<file path="config.mk">
export PLATFORM = asap7
export DESIGN_NAME = pc_fetch_unit_flat
export DESIGN_NICKNAME = d
export VERILOG_FILES = /design/src/rtl/pc_fetch_unit_pkg.sv /design/src/rtl/pc_fetch_unit_if.sv /design/src/rtl/pc_fetch_unit_next_pc_logic.sv /design/src/rtl/pc_fetch_unit.sv /design/src/flat_wrapper.sv
export SDC_FILE = /design/constraint.sdc
export NUM_CORES = 1
export LEC_CHECK = 0
export BUFFER_PORTS_ARGS = -buffer_cell BUFx2_ASAP7_75t_R
export CORE_MARGIN = 1
export CORE_UTILIZATION = 55
export CORNER = TC
export CTS_CLUSTER_DIAMETER = 20
export DETAILED_ROUTE_END_ITERATION = 8
export MAX_ROUTING_LAYER = M5
export PLACE_DENSITY = 0.83
export SYNTH_ARGS = -nofsm -noshare
export SYNTH_HDL_FRONTEND = slang
export SYNTH_HIERARCHICAL = 1
export SYNTH_MINIMUM_KEEP_SIZE = 0
export SYNTH_SLANG_ARGS = --single-unit
</file>
<file path="constraint.sdc">
# times in ps, capacitances in fF
create_clock -name clk -period 740 [get_ports clk]
set_input_delay 111 -clock clk [delete_from_list [all_inputs] [get_ports clk]]
set_output_delay 111 -clock clk [all_outputs]
set_load 1 [all_outputs]
</file>
<file path="src/rtl/pc_fetch_unit_pkg.sv">
// Shared types and constants for the PC fetch sequencer.
// Holds the FSM state encoding, the fault code values and the instruction width.
// Also holds the branch offset helper, so the sub-module and the top agree on scaling.
package pc_fetch_unit_pkg;

  localparam int INSTR_W = 32;

  typedef enum logic [1:0] {
    S_REQ  = 2'd0,
    S_EXEC = 2'd1,
    S_HALT = 2'd2
  } state_t;

  typedef logic [1:0] fault_t;

  localparam fault_t FAULT_NONE     = 2'b00;
  localparam fault_t FAULT_TIMEOUT  = 2'b01;
  localparam fault_t FAULT_MISALIGN = 2'b10;

  // A branch immediate counts words. Shifting it left by two gives a byte offset.
  // The result wraps modulo 2^32.
  function automatic logic [INSTR_W-1:0] branch_offset(input logic [INSTR_W-1:0] imm);
    return imm << 2;
  endfunction

endpackage

</file>
<file path="src/rtl/pc_fetch_unit_if.sv">
// Instruction-memory request/acknowledge port of the fetch unit.
// master: fetch side, drives imem_req/imem_addr and samples imem_ack/imem_rdata.
// slave: memory side. imem_rdata is only meaningful in a cycle where imem_ack is high.
interface pc_fetch_unit_if;
  import pc_fetch_unit_pkg::*;

  logic               imem_req;
  logic [INSTR_W-1:0] imem_addr;
  logic               imem_ack;
  logic [INSTR_W-1:0] imem_rdata;

  modport master (
    output imem_req,
    output imem_addr,
    input  imem_ack,
    input  imem_rdata
  );

  modport slave (
    input  imem_req,
    input  imem_addr,
    output imem_ack,
    output imem_rdata
  );

endinterface

</file>
<file path="src/rtl/pc_fetch_unit_next_pc_logic.sv">
// Next-PC target selection: jr, then j/jal, then a taken beq/bne, else pc+4.
// Latency: purely combinational, no state.
// Backpressure: none; the caller decides when the result is committed.
// Ports: pc in; decoder controls, zero, branch_imm, jump_index, rs_data in; pc_plus4, next_pc out.
module pc_fetch_unit_next_pc_logic
  import pc_fetch_unit_pkg::*;
(
  input  logic [INSTR_W-1:0] pc,
  input  logic               Branch,
  input  logic               BranchNot,
  input  logic               Jump,
  input  logic               JumpReg,
  input  logic               zero,
  input  logic [INSTR_W-1:0] branch_imm,
  input  logic [25:0]        jump_index,
  input  logic [INSTR_W-1:0] rs_data,
  output logic [INSTR_W-1:0] pc_plus4,
  output logic [INSTR_W-1:0] next_pc
);

  logic take_branch;

  assign pc_plus4    = pc + 32'd4;
  assign take_branch = (Branch & zero) | (BranchNot & ~zero);

  always_comb begin
    next_pc = pc_plus4;
    if (JumpReg) begin
      next_pc = rs_data;
    end else if (Jump) begin
      // The jump region comes from the delay-slot address (pc+4), not from pc.
      next_pc = {pc_plus4[31:28], jump_index, 2'b00};
    end else if (take_branch) begin
      next_pc = pc_plus4 + branch_offset(branch_imm);
    end
  end

endmodule

</file>
<file path="src/rtl/pc_fetch_unit.sv">
// Fetch sequencer. It holds the PC, fetches each word over req/ack and presents it for one execute cycle.
// Latency: a fetch takes at least one request cycle and then one execute cycle, so at best 2 cycles per instruction.
// Backpressure: it waits in the request state until imem_ack arrives; after IMEM_TIMEOUT cycles it faults and halts.
// Ports: clk/reset; imem (pc_fetch_unit_if.master); instr, instr_valid, pc, pc_plus4 to the datapath;
//        Branch/BranchNot/Jump/JumpReg/zero/branch_imm/jump_index/rs_data from the decoder and ALU; halted, fault_code.
// Build option: define PC_ALIGN_CHECK_EN to halt on a misaligned jump target. Without it, the low target bits are cleared.
module pc_fetch_unit
  import pc_fetch_unit_pkg::*;
#(
  parameter logic [INSTR_W-1:0] RESET_PC     = 32'h0000_0000,
  parameter int                 IMEM_TIMEOUT = 16
) (
  input  logic                clk,
  input  logic                reset,
  pc_fetch_unit_if.master     imem,
  output logic [INSTR_W-1:0]  instr,
  output logic                instr_valid,
  output logic [INSTR_W-1:0]  pc,
  output logic [INSTR_W-1:0]  pc_plus4,
  input  logic                Branch,
  input  logic                BranchNot,
  input  logic                Jump,
  input  logic                JumpReg,
  input  logic                zero,
  input  logic [INSTR_W-1:0]  branch_imm,
  input  logic [25:0]         jump_index,
  input  logic [INSTR_W-1:0]  rs_data,
  output logic                halted,
  output fault_t              fault_code
);

  localparam logic [7:0] TIMEOUT_LAST = 8'(IMEM_TIMEOUT - 1);

  state_t             state_q, state_d;
  logic [INSTR_W-1:0] pc_q, pc_d;
  logic [INSTR_W-1:0] instr_q, instr_d;
  logic [7:0]         cnt_q, cnt_d;
  logic               halted_q, halted_d;
  fault_t             fault_q, fault_d;

  logic               req_c;
  logic               valid_c;
  logic [INSTR_W-1:0] next_pc_raw;

  pc_fetch_unit_next_pc_logic u_next_pc_logic (
    .pc         (pc_q),
    .Branch     (Branch),
    .BranchNot  (BranchNot),
    .Jump       (Jump),
    .JumpReg    (JumpReg),
    .zero       (zero),
    .branch_imm (branch_imm),
    .jump_index (jump_index),
    .rs_data    (rs_data),
    .pc_plus4   (pc_plus4),
    .next_pc    (next_pc_raw)
  );

  always_ff @(posedge clk or posedge reset) begin
    if (reset) begin
      state_q  <= S_REQ;
      pc_q     <= RESET_PC;
      instr_q  <= '0;
      cnt_q    <= '0;
      halted_q <= 1'b0;
      fault_q  <= FAULT_NONE;
    end else begin
      state_q  <= state_d;
      pc_q     <= pc_d;
      instr_q  <= instr_d;
      cnt_q    <= cnt_d;
      halted_q <= halted_d;
      fault_q  <= fault_d;
    end
  end

  always_comb begin
    state_d  = state_q;
    pc_d     = pc_q;
    instr_d  = instr_q;
    cnt_d    = cnt_q;
    halted_d = halted_q;
    fault_d  = fault_q;
    req_c    = 1'b0;
    valid_c  = 1'b0;

    case (state_q)
      S_REQ: begin
        req_c = 1'b1;
        // An ack on the last allowed cycle still counts, so the ack is checked first.
        if (imem.imem_ack) begin
          instr_d = imem.imem_rdata;
          cnt_d   = '0;
          state_d = S_EXEC;
        end else if (cnt_q == TIMEOUT_LAST) begin
          fault_d  = FAULT_TIMEOUT;
          halted_d = 1'b1;
          state_d  = S_HALT;
        end else begin
          cnt_d = cnt_q + 8'd1;
        end
      end

      S_EXEC: begin
        valid_c = 1'b1;
`ifdef PC_ALIGN_CHECK_EN
        // Only a jr can produce a misaligned target. Keep the PC of the faulting instruction.
        if (next_pc_raw[1:0] != 2'b00) begin
          fault_d  = FAULT_MISALIGN;
          halted_d = 1'b1;
          state_d  = S_HALT;
        end else begin
          pc_d    = next_pc_raw;
          state_d = S_REQ;
        end
`else
        pc_d    = next_pc_raw & ~32'h0000_0003;
        state_d = S_REQ;
`endif
      end

      S_HALT: begin
        state_d = S_HALT;
      end

      default: begin
        state_d = S_REQ;
      end
    endcase
  end

  // The request is gated by reset so that it drops at once when reset asserts mid-handshake.
  assign imem.imem_req  = req_c & ~reset;
  assign imem.imem_addr = pc_q;

  assign instr       = instr_q;
  assign instr_valid = valid_c;
  assign pc          = pc_q;
  assign halted      = halted_q;
  assign fault_code  = fault_q;

endmodule

</file>
<file path="src/flat_wrapper.sv">
// flat-port wrapper written by rule: the top's interface ports become plain ports
module pc_fetch_unit_flat import pc_fetch_unit_pkg::*;
#(
  parameter logic [INSTR_W-1:0] RESET_PC     = 32'h0000_0000,
  parameter int                 IMEM_TIMEOUT = 16
)
  (clk, reset, instr, instr_valid, pc, pc_plus4, Branch, BranchNot, Jump, JumpReg, zero, branch_imm, jump_index, rs_data, halted, fault_code, imem_imem_req, imem_imem_addr, imem_imem_ack, imem_imem_rdata);
  pc_fetch_unit_if imem_i ();
  input  logic clk;
  input  logic reset;
  output logic [INSTR_W-1:0] instr;
  output logic instr_valid;
  output logic [INSTR_W-1:0] pc;
  output logic [INSTR_W-1:0] pc_plus4;
  input  logic Branch;
  input  logic BranchNot;
  input  logic Jump;
  input  logic JumpReg;
  input  logic zero;
  input  logic [INSTR_W-1:0] branch_imm;
  input  logic [25:0] jump_index;
  input  logic [INSTR_W-1:0] rs_data;
  output logic halted;
  output fault_t fault_code;
  output wire logic [$bits(imem_i.imem_req)-1:0] imem_imem_req;
  output wire logic [$bits(imem_i.imem_addr)-1:0] imem_imem_addr;
  input wire logic [$bits(imem_i.imem_ack)-1:0] imem_imem_ack;
  input wire logic [$bits(imem_i.imem_rdata)-1:0] imem_imem_rdata;
  assign imem_imem_req = imem_i.imem_req;
  assign imem_imem_addr = imem_i.imem_addr;
  assign imem_i.imem_ack = imem_imem_ack;
  assign imem_i.imem_rdata = imem_imem_rdata;
  pc_fetch_unit #(.RESET_PC(RESET_PC), .IMEM_TIMEOUT(IMEM_TIMEOUT)) u_core (.clk(clk), .reset(reset), .imem(imem_i), .instr(instr), .instr_valid(instr_valid), .pc(pc), .pc_plus4(pc_plus4), .Branch(Branch), .BranchNot(BranchNot), .Jump(Jump), .JumpReg(JumpReg), .zero(zero), .branch_imm(branch_imm), .jump_index(jump_index), .rs_data(rs_data), .halted(halted), .fault_code(fault_code));
endmodule
</file>
==> results of run 1 <==
final cells by class:
class	instances	share of cell area, %
Sequential cell	73	18.0
Multi-Input combinational cell	802	59.2
Tie cell	80	2.28
Clock buffer	12	0.978
Clock inverter	4	0.380
Tap cell	114	2.16
Timing Repair Buffer	266	12.8
Inverter	146	4.19
path summary, 6_finish.rpt:
path	from	endpoint	slack (ps)
min reg2reg	u_core/cnt_q[4]$_DFFE_PP0P_	u_core/cnt_q[4]$_DFFE_PP0P_	69
min	reset	u_core/instr[0]$_DFFE_PP0P_	58
min in group clk	imem_imem_rdata[24]	u_core/instr[24]$_DFFE_PP0P_	64
max reg2reg	u_core/imem.imem_addr[3]$_DFFE_PP0P_	u_core/imem.imem_addr[26]$_DFFE_PP0P_	68
max	u_core/imem.imem_addr[3]$_DFFE_PP0P_	u_core/imem.imem_addr[26]$_DFFE_PP0P_	68
max in group asynchronous	reset	u_core/imem.imem_addr[5]$_DFFE_PP0P_	555
flip-flops by register name, summed over array words and instances, names as in the netlist:
signal                 flops
u_core/cnt_q               8
u_core/fault_code          1
u_core/state_q             2
u_core/imem.imem_addr     30
u_core/instr              32
worst max-delay path: stages, from the launching register on:
cell	delay, ps
DFFASRHQNx1_ASAP7_75t_R	59
INVx1_ASAP7_75t_R	44
AND5x2_ASAP7_75t_R	54
BUFx6f_ASAP7_75t_R	33
NAND3x2_ASAP7_75t_R	43
OA31x2_ASAP7_75t_R	36
OR4x1_ASAP7_75t_R	52
OR4x1_ASAP7_75t_R	54
OR3x1_ASAP7_75t_R	37
OR4x1_ASAP7_75t_R	38
OA211x2_ASAP7_75t_R	46
OA211x2_ASAP7_75t_R	44
OR4x1_ASAP7_75t_R	33
OA22x2_ASAP7_75t_R	26
OR3x1_ASAP7_75t_R	28
OA21x2_ASAP7_75t_R	18
power breakdown:
group          total, uW  leakage (uW)  switching, uW  internal (uW)
registers            125        0.0133           5.84            120
logic                411        0.0950            211            200
clock network       87.4       0.00238           46.7           40.7
per-layer routing:
layer / vias to the layer above / wire [um] / track usage, %
M3: 908 / 1650 / 26.6
M6: 0 / 0 / -
M2: 6215 / 1270 / 31.6
M1: 4344 / - / -
M5: 0 / 161 / 3.96
M7: - / 0 / -
M4: 158 / 414 / 2.94
metrics by stage:
stage | cell area, um^2 | utilization, % | std cells | hold slack [ps]
after floorplan | 137 | - | 1215 | 64.4
after global placement | 152 | 63.3 | 1481 | 68.1
after detailed placement | 152 | 63.3 | 1481 | 69.9
after CTS | 154 | 64.2 | 1497 | 56.7
after global routing | 154 | 64.2 | 1497 | 54.8
final | 154 | 64.2 | 1497 | 58.0
==> out/metrics.yaml, run 1 <==
cts_repair_resize_count: 0
mappedNetlistArea_um2: 134
clock_sinks: 73
synthToLayoutAreaGrowth_pct: 14.6
final_critical_path_setup_slack_ps: 68.4
initial_core_util_pct: 56.0
routed_wl_um: 3500
cts_root_buf: "BUFx4_ASAP7_75t_R"
fin_skew_ps: 4.97
worst_ep_required_time_ps: 799
crit_path_max_fanout: 28
groute.usage.overall_pct: 17.3
multi_input_area_um2: 90.9
final_layout_size_suffix_gt1_share_pct: 47.4
row_count: 57
tritoncts_buffers: 9
rsz0062_at_grt: "no"
hold_path_class: "input pin to asynchronous set/reset pin"
global_route_wire_length_before_repair_um: 5320
globalRouteOverflowTotal: 0
vias: 11600
worst_setup_path_class: "register to register"
slew_violations: 0
die_x_um: 17.6
final_period_minus_worst_setup_slack_ps: 672
avgSynthCellArea_um2: 0.118
io_buffer_count: 251
worstMarginPinSlew_ps: 274
number_of_buffers_inserted_to_repair_setup_after_cts: 0
route.detailed.drc: 0
setup_total_negative_slack_ps: 0
tritoncts: "done"
layout.nets: 1510
power.leakage_uw: 0.111
timing.critical_path.arrival_ps: 731
n_antenna_cell: 0
drt-vias-per-instance: 7.77
first_global_vias: 10600
synthesized_netlist_cell_count: 1137
final_cell_mix: "BUFx2_ASAP7_75t_R, INVx1_ASAP7_75t_R, OA21x2_ASAP7_75t_R"
routabilityCongestion: 0.669
reg2reg_depth: 15
cts.reportedPaths.clkPinSlew_ps: 28
num-fill-cells: 1349
irDropWorstVdd_v: 0.00159
power_density_mw_per_mm2: 4060
layout.cells.most_common: "BUFx2_ASAP7_75t_R"
clk-insertion-delay-late_ps: 65
die-height_um: 17.6
nature_of_the_critical_path_endpoint: "register"
slew_headroom_pct: 14.2
synthesis.yosys.warnings: 34
cts_h_tree_depth: 3
report.power.total_uw: 624
setup_viol: 0
grt_max_degree: 59
area_of_the_die_um2: 310
run_status: "finished clean"
register_area_um2: 27.7
clock_path_buffers: 2
drt_iter0_drc: 308
drtPass1Iterations: 4
final.period_utilization_pct: 90.8
core_um2: 239
final_hold_viol_count: 0
cts_hold_buf: 0
fmax_mhz: 1490
dpl_worst_slack_ps: 85.6
antenna_violating_nets_post_route: 0
routed_wl_per_cell_um: 2.33
pin_count: 263
max_cap_violations: 0
timing.critical_path.from_type: "register"
hpwlAfterDp_um: 2680
Power figures use the tool's default switching activity.
==> inputs of run 2 (changes only) <==
--- a/config.mk
+++ b/config.mk
@@ -11,7 +11,6 @@
 export CORNER = TC
 export CTS_CLUSTER_DIAMETER = 20
 export DETAILED_ROUTE_END_ITERATION = 8
-export MAX_ROUTING_LAYER = M5
 export PLACE_DENSITY = 0.83
 export SYNTH_ARGS = -nofsm -noshare
 export SYNTH_HDL_FRONTEND = slang
==> run 2 against run 1 <==
Core utilization is 0.29 points lower. Routed wire length down 0.69%. Sequential power barely moved. Clock power down 13%. Power down 2.0%. Sequential cell count is the same. Cell count is 0.13% lower. Maximum frequency shrank 1.0%. Count of clock-buffer cells in the layout shrank 1. Die area unchanged. Critical path type unchanged.
==> out/metrics.yaml, run 2 (synthesis gave the netlist of run 1 again) <==
power_frac_comb_pct: 67.1
largest_register_ffs: 32
nature_of_the_critical_path_endpoint: "register"
cts_hold_buf: 0
reg2reg_depth: 15
rsz0062_at_grt: "no"
irDropWorstVdd_v: 0.00145
placed_cells_incl_taps: 1480
groute.usage.overall_pct: 13.0
drtPass1Iterations: 4
timing.critical_path.from_type: "register"
routed_wl_per_cell_um: 2.32
tritoncts: "done"
die-height_um: 17.6
final_cell_mix: "BUFx2_ASAP7_75t_R, INVx1_ASAP7_75t_R, OA21x2_ASAP7_75t_R"
pwr-share-clk_pct: 12.4
fmax_mhz: 1470
hold_path_class: "input pin to asynchronous set/reset pin"
cts_h_tree_depth: 3
worst_ep_required_time_ps: 797
stdcell_count: 1495
worst_setup_path_class: "register to register"
run_status: "finished clean"
hpwlAfterDp_um: 2650
drt-vias-per-instance: 7.85
power_density_mw_per_mm2: 4000
core_um2: 239
routabilityCongestion: 0.593
sequentialPowerShare_pct: 20.5
cts.reportedPaths.clkPinSlew_ps: 24
final_hold_viol_count: 0
grt_max_degree: 59
io_buffer_count: 251
power.net_switching_uw: 261
worstMarginPinSlew_ps: 271
cts_repair_resize_count: 0
drt_iter0_drc: 233
crit_path_max_fanout: 26
regToRegEndpoint: "u_core/imem.imem_addr[31]$_DFFE_PP0P_"
power.leakage_uw: 0.110
row_count: 57
fin_skew_ps: 5.62
hold_ws_ps: 58.0
vias: 11700
area_of_the_die_um2: 310
die_x_um: 17.6
n_antenna_cell: 0
route.detailed.drc: 0
number_of_buffers_inserted_to_repair_setup_after_cts: 0
power_switching_share_pct: 42.6
global_route_wire_length_before_repair_um: 5220
clock_path_buffers: 2
globalRouteOverflowTotal: 0
tritoncts_buffers: 9
crit_end: "u_core/imem.imem_addr[31]$_DFFE_PP0P_"
layout.cells.most_common: "BUFx2_ASAP7_75t_R"
final_period_minus_worst_setup_slack_ps: 679
routed_wl_um: 3470
final.period_utilization_pct: 91.7
clock_sinks: 73
clk-insertion-delay-late_ps: 66
antenna_violating_nets_post_route: 0
synthToLayoutAreaGrowth_pct: 14.1
initial_core_util_pct: 56.0
first_global_vias: 10600
final_layout_size_suffix_gt1_share_pct: 47.4
reg2reg_from: "u_core/imem.imem_addr[2]$_DFFE_PP0P_"
timing.critical_path.arrival_ps: 736
pin_count: 263
critPathLaunch: "u_core/imem.imem_addr[2]$_DFFE_PP0P_"
dpl-instance-area_um2: 151
reg2reg_slack_ps: 61
setup_viol: 0
layout.nets: 1509
max_cap_violations: 0
fin_area_um2: 153
slew_headroom_pct: 15.3
power.internal_uw: 351
finalCoreUtilization_pct: 63.9
setup_total_negative_slack_ps: 0
cts_root_buf: "BUFx4_ASAP7_75t_R"
slew_violations: 0
-- run 2: per-layer routing --
metal	GRT usage [%]	routed length (um)	vias to the layer above
M1	-	-	4342
M2	31.3	1250	6255
M3	25.4	1600	974
M4	3.22	444	168
M5	4.11	172	0
M6	0	0	0
M7	0	0	-
-- run 2: worst min-delay path by stage --
stage / start / endpoint / slack (ps) / cells past startpoint
6_report: reset / u_core/instr[26]$_DFFE_PP0P_ / 58 / 2
5_1_grt: reset / u_core/instr[29]$_DFFE_PP0P_ / 57 / 2
4_1_cts: reset / u_core/instr[25]$_DFFE_PP0P_ / 57 / 2
3_5_place_dp: u_core/cnt_q[4]$_DFFE_PP0P_ / u_core/cnt_q[4]$_DFFE_PP0P_ / 70 / 1
3_3_place_gp: u_core/cnt_q[4]$_DFFE_PP0P_ / u_core/cnt_q[4]$_DFFE_PP0P_ / 68 / 1
2_1_floorplan: u_core/cnt_q[4]$_DFFE_PP0P_ / u_core/cnt_q[4]$_DFFE_PP0P_ / 64 / 1
-- run 2: final cells by class --
class	count	area (um^2)
multi-input cells	802	90.9
flip-flops and latches	73	27.7
clock buffers	11	1.20
well taps	114	3.32
tie cells	80	3.50
clock inverters	4	0.335
repair buffers	265	19.6
fillers	1334	86.4
inverters	146	6.43
-- run 2: power groups by stage --
stage | Combinational, uW | Sequential, uW | Clock, uW
2_1_floorplan | 338 | 128 | 0
3_3_place_gp | 404 | 128 | 0
3_5_place_dp | 406 | 129 | 0
4_1_cts | 408 | 126 | 75.4
5_1_grt | 426 | 126 | 79.3
6_report | 410 | 126 | 75.7
-- run 2: worst max-delay path, stage by stage (launching register included) --
cell and delay (ps):
DFFASRHQNx1_ASAP7_75t_R 58, INVx1_ASAP7_75t_R 52, AND5x2_ASAP7_75t_R 61, AND4x2_ASAP7_75t_R 60, BUFx6f_ASAP7_75t_R 39, AND3x1_ASAP7_75t_R 61, AND3x1_ASAP7_75t_R 40, XOR2x2_ASAP7_75t_R 41
XNOR2x2_ASAP7_75t_R 37, NAND3x1_ASAP7_75t_R 16, OR4x1_ASAP7_75t_R 40, OR4x1_ASAP7_75t_R 42, OA211x2_ASAP7_75t_R 41, AO211x2_ASAP7_75t_R 23, OR3x1_ASAP7_75t_R 26, OA21x2_ASAP7_75t_R 18
-- run 2: through the flow --
stage	setup WS, ps	power [uW]
after floorplan	130	467
after global placement	83.1	532
after detailed placement	77.8	535
after CTS	72.0	609
after global routing	47.1	631
final	61.3	611
==> inputs of run 3 (changes only) <==
--- a/config.mk
+++ b/config.mk
@@ -7,11 +7,11 @@
 export LEC_CHECK = 0
 export BUFFER_PORTS_ARGS = -buffer_cell BUFx2_ASAP7_75t_R
 export CORE_MARGIN = 1
-export CORE_UTILIZATION = 55
+export CORE_UTILIZATION = 56
 export CORNER = TC
 export CTS_CLUSTER_DIAMETER = 20
 export DETAILED_ROUTE_END_ITERATION = 8
-export PLACE_DENSITY = 0.83
+export PLACE_DENSITY = 0.84
 export SYNTH_ARGS = -nofsm -noshare
 export SYNTH_HDL_FRONTEND = slang
 export SYNTH_HIERARCHICAL = 1
==> run 3 against run 2 <==
Cell count grew 0.33%. Setup slack gained 4.9 ps. Sequential cell count is the same. Largest cell class unchanged.
==> out/metrics.yaml, run 3 (synthesis gave the netlist of run 1 again) <==
timing.critical_path.from_type: "register"
reg2reg_from: "u_core/imem.imem_addr[3]$_DFFE_PP0P_"
n_antenna_cell: 0
drtPass1Iterations: 5
final_hold_viol_count: 0
power_density_mw_per_mm2: 3990
die_x_um: 17.5
irDropWorstVdd_v: 0.00149
setup_total_negative_slack_ps: 0
antenna_violating_nets_post_route: 0
worst_setup_path_class: "register to register"
power.net_switching_uw: 267
power.internal_uw: 348
wirelength_m2_um: 1210
crit_path_max_fanout: 11
slew_headroom_pct: 21.8
die-height_um: 17.5
fin_skew_ps: 4.55
slew_violations: 0
stdcell_count: 1500
dr.max_layer_used: "M5"
drt-vias-per-instance: 7.85
placed_cells_incl_taps: 1484
timing.critical_path.arrival_ps: 732
rsz0062_at_grt: "no"
groute.usage.overall_pct: 13.1
core_um2: 238
finalCoreUtilization_pct: 64.8
layout.cells.most_common: "BUFx2_ASAP7_75t_R"
hpwlAfterDp_um: 2670
critPathLaunch: "u_core/imem.imem_addr[3]$_DFFE_PP0P_"
number_of_buffers_inserted_to_repair_setup_after_cts: 0
dr_wl_m4_um: 445
route.detailed.drc: 0
power_switching_share_pct: 43.4
routed_wl_um: 3470
tritoncts_buffers: 9
first_global_vias: 10500
tritoncts: "done"
initial_core_util_pct: 56.4
nature_of_the_critical_path_endpoint: "register"
hold_path_class: "input pin to asynchronous set/reset pin"
cts_h_tree_depth: 3
reg2reg_depth: 15
sequentialPowerShare_pct: 20.4
cts_hold_buf: 0
final.period_utilization_pct: 91.0
clock_sinks: 73
global_route_wire_length_before_repair_um: 5220
grt_max_degree: 56
worstMarginPinSlew_ps: 250
cts_repair_resize_count: 0
regToRegEndpoint: "u_core/imem.imem_addr[31]$_DFFE_PP0P_"
setup_viol: 0
pwr-share-clk_pct: 12.8
largest_register_ffs: 32
vias: 11800
routed_wl_per_cell_um: 2.31
row_count: 57
run_status: "finished clean"
final_cell_mix: "BUFx2_ASAP7_75t_R, INVx1_ASAP7_75t_R, OA21x2_ASAP7_75t_R"
layout.nets: 1513
max_cap_violations: 0
routabilityCongestion: 0.600
io_buffer_count: 251
final_layout_size_suffix_gt1_share_pct: 47.5
area_of_the_die_um2: 305
reg2reg_slack_ps: 66
worst_ep_required_time_ps: 798
synthToLayoutAreaGrowth_pct: 14.9
globalRouteOverflowTotal: 0
clk-insertion-delay-late_ps: 65
power.leakage_uw: 0.111
final_period_minus_worst_setup_slack_ps: 674
cts_root_buf: "BUFx4_ASAP7_75t_R"
drt_iter0_drc: 266
cts.reportedPaths.clkPinSlew_ps: 28
power_frac_comb_pct: 66.8
fmax_mhz: 1480
clock_path_buffers: 2
wl_m3_um: 1670
pin_count: 263
[run 3: critical path: stages, from the launching register on]
cell and delay, ps:
DFFASRHQNx1_ASAP7_75t_R 60, INVx1_ASAP7_75t_R 45, AND5x2_ASAP7_75t_R 65, AND4x2_ASAP7_75t_R 64, BUFx3_ASAP7_75t_R 40, AND3x1_ASAP7_75t_R 55
AND3x1_ASAP7_75t_R 39, XOR2x2_ASAP7_75t_R 42, XNOR2x2_ASAP7_75t_R 38, NAND3x1_ASAP7_75t_R 17, OR4x1_ASAP7_75t_R 41, OR4x1_ASAP7_75t_R 41
OA211x2_ASAP7_75t_R 40, AO211x2_ASAP7_75t_R 23, OR3x1_ASAP7_75t_R 27, OA21x2_ASAP7_75t_R 18
[run 3: worst max-delay path by stage]
stage / end / slack [ps] / depth (start not counted)
2_1_floorplan: u_core/imem.imem_addr[26]$_DFFE_PP0P_ / 130 / 16
6_report: u_core/imem.imem_addr[31]$_DFFE_PP0P_ / 66 / 15
3_3_place_gp: u_core/imem.imem_addr[31]$_DFFE_PP0P_ / 90 / 15
4_1_cts: u_core/imem.imem_addr[31]$_DFFE_PP0P_ / 74 / 15
3_5_place_dp: u_core/imem.imem_addr[31]$_DFFE_PP0P_ / 82 / 15
5_1_grt: u_core/imem.imem_addr[31]$_DFFE_PP0P_ / 56 / 15
[run 3: metal layers]
layer	GRT usage, %	vias up
M1	-	4350
M2	30.8	6321
M3	26.7	940
M4	3.31	170
M5	3.21	0
M6	0	0
M7	0	-
[run 3: final cells by class]
class                      count  area (um^2)
clock buffer                   9        0.919
clock inverter                 7         1.37
fill                        1330         83.7
inverter                     146         6.43
multi-input combinational    802         90.9
sequential                    73         27.7
tap                          114         3.32
tie                           80         3.50
timing repair buffer         269         19.9
[run 3: through the flow]
step	worst slack, ps	instance area, um^2	hold slack (ps)	power, uW
floorplan	130	137	64.4	467
global placement	89.9	152	67.9	532
detailed placement	82.1	152	68.6	536
CTS	73.7	154	60.9	613
global route	56.1	154	60.5	635
finish	66.3	154	61.6	615
[run 3: power by group through the flow]
stage / registers (uW) / clock network [uW] / logic, uW
after floorplan: 128 / 0 / 338
after global placement: 128 / 0 / 404
after detailed placement: 129 / 0 / 407
after CTS: 126 / 79.2 / 408
after global routing: 126 / 82.6 / 426
final: 126 / 78.5 / 411
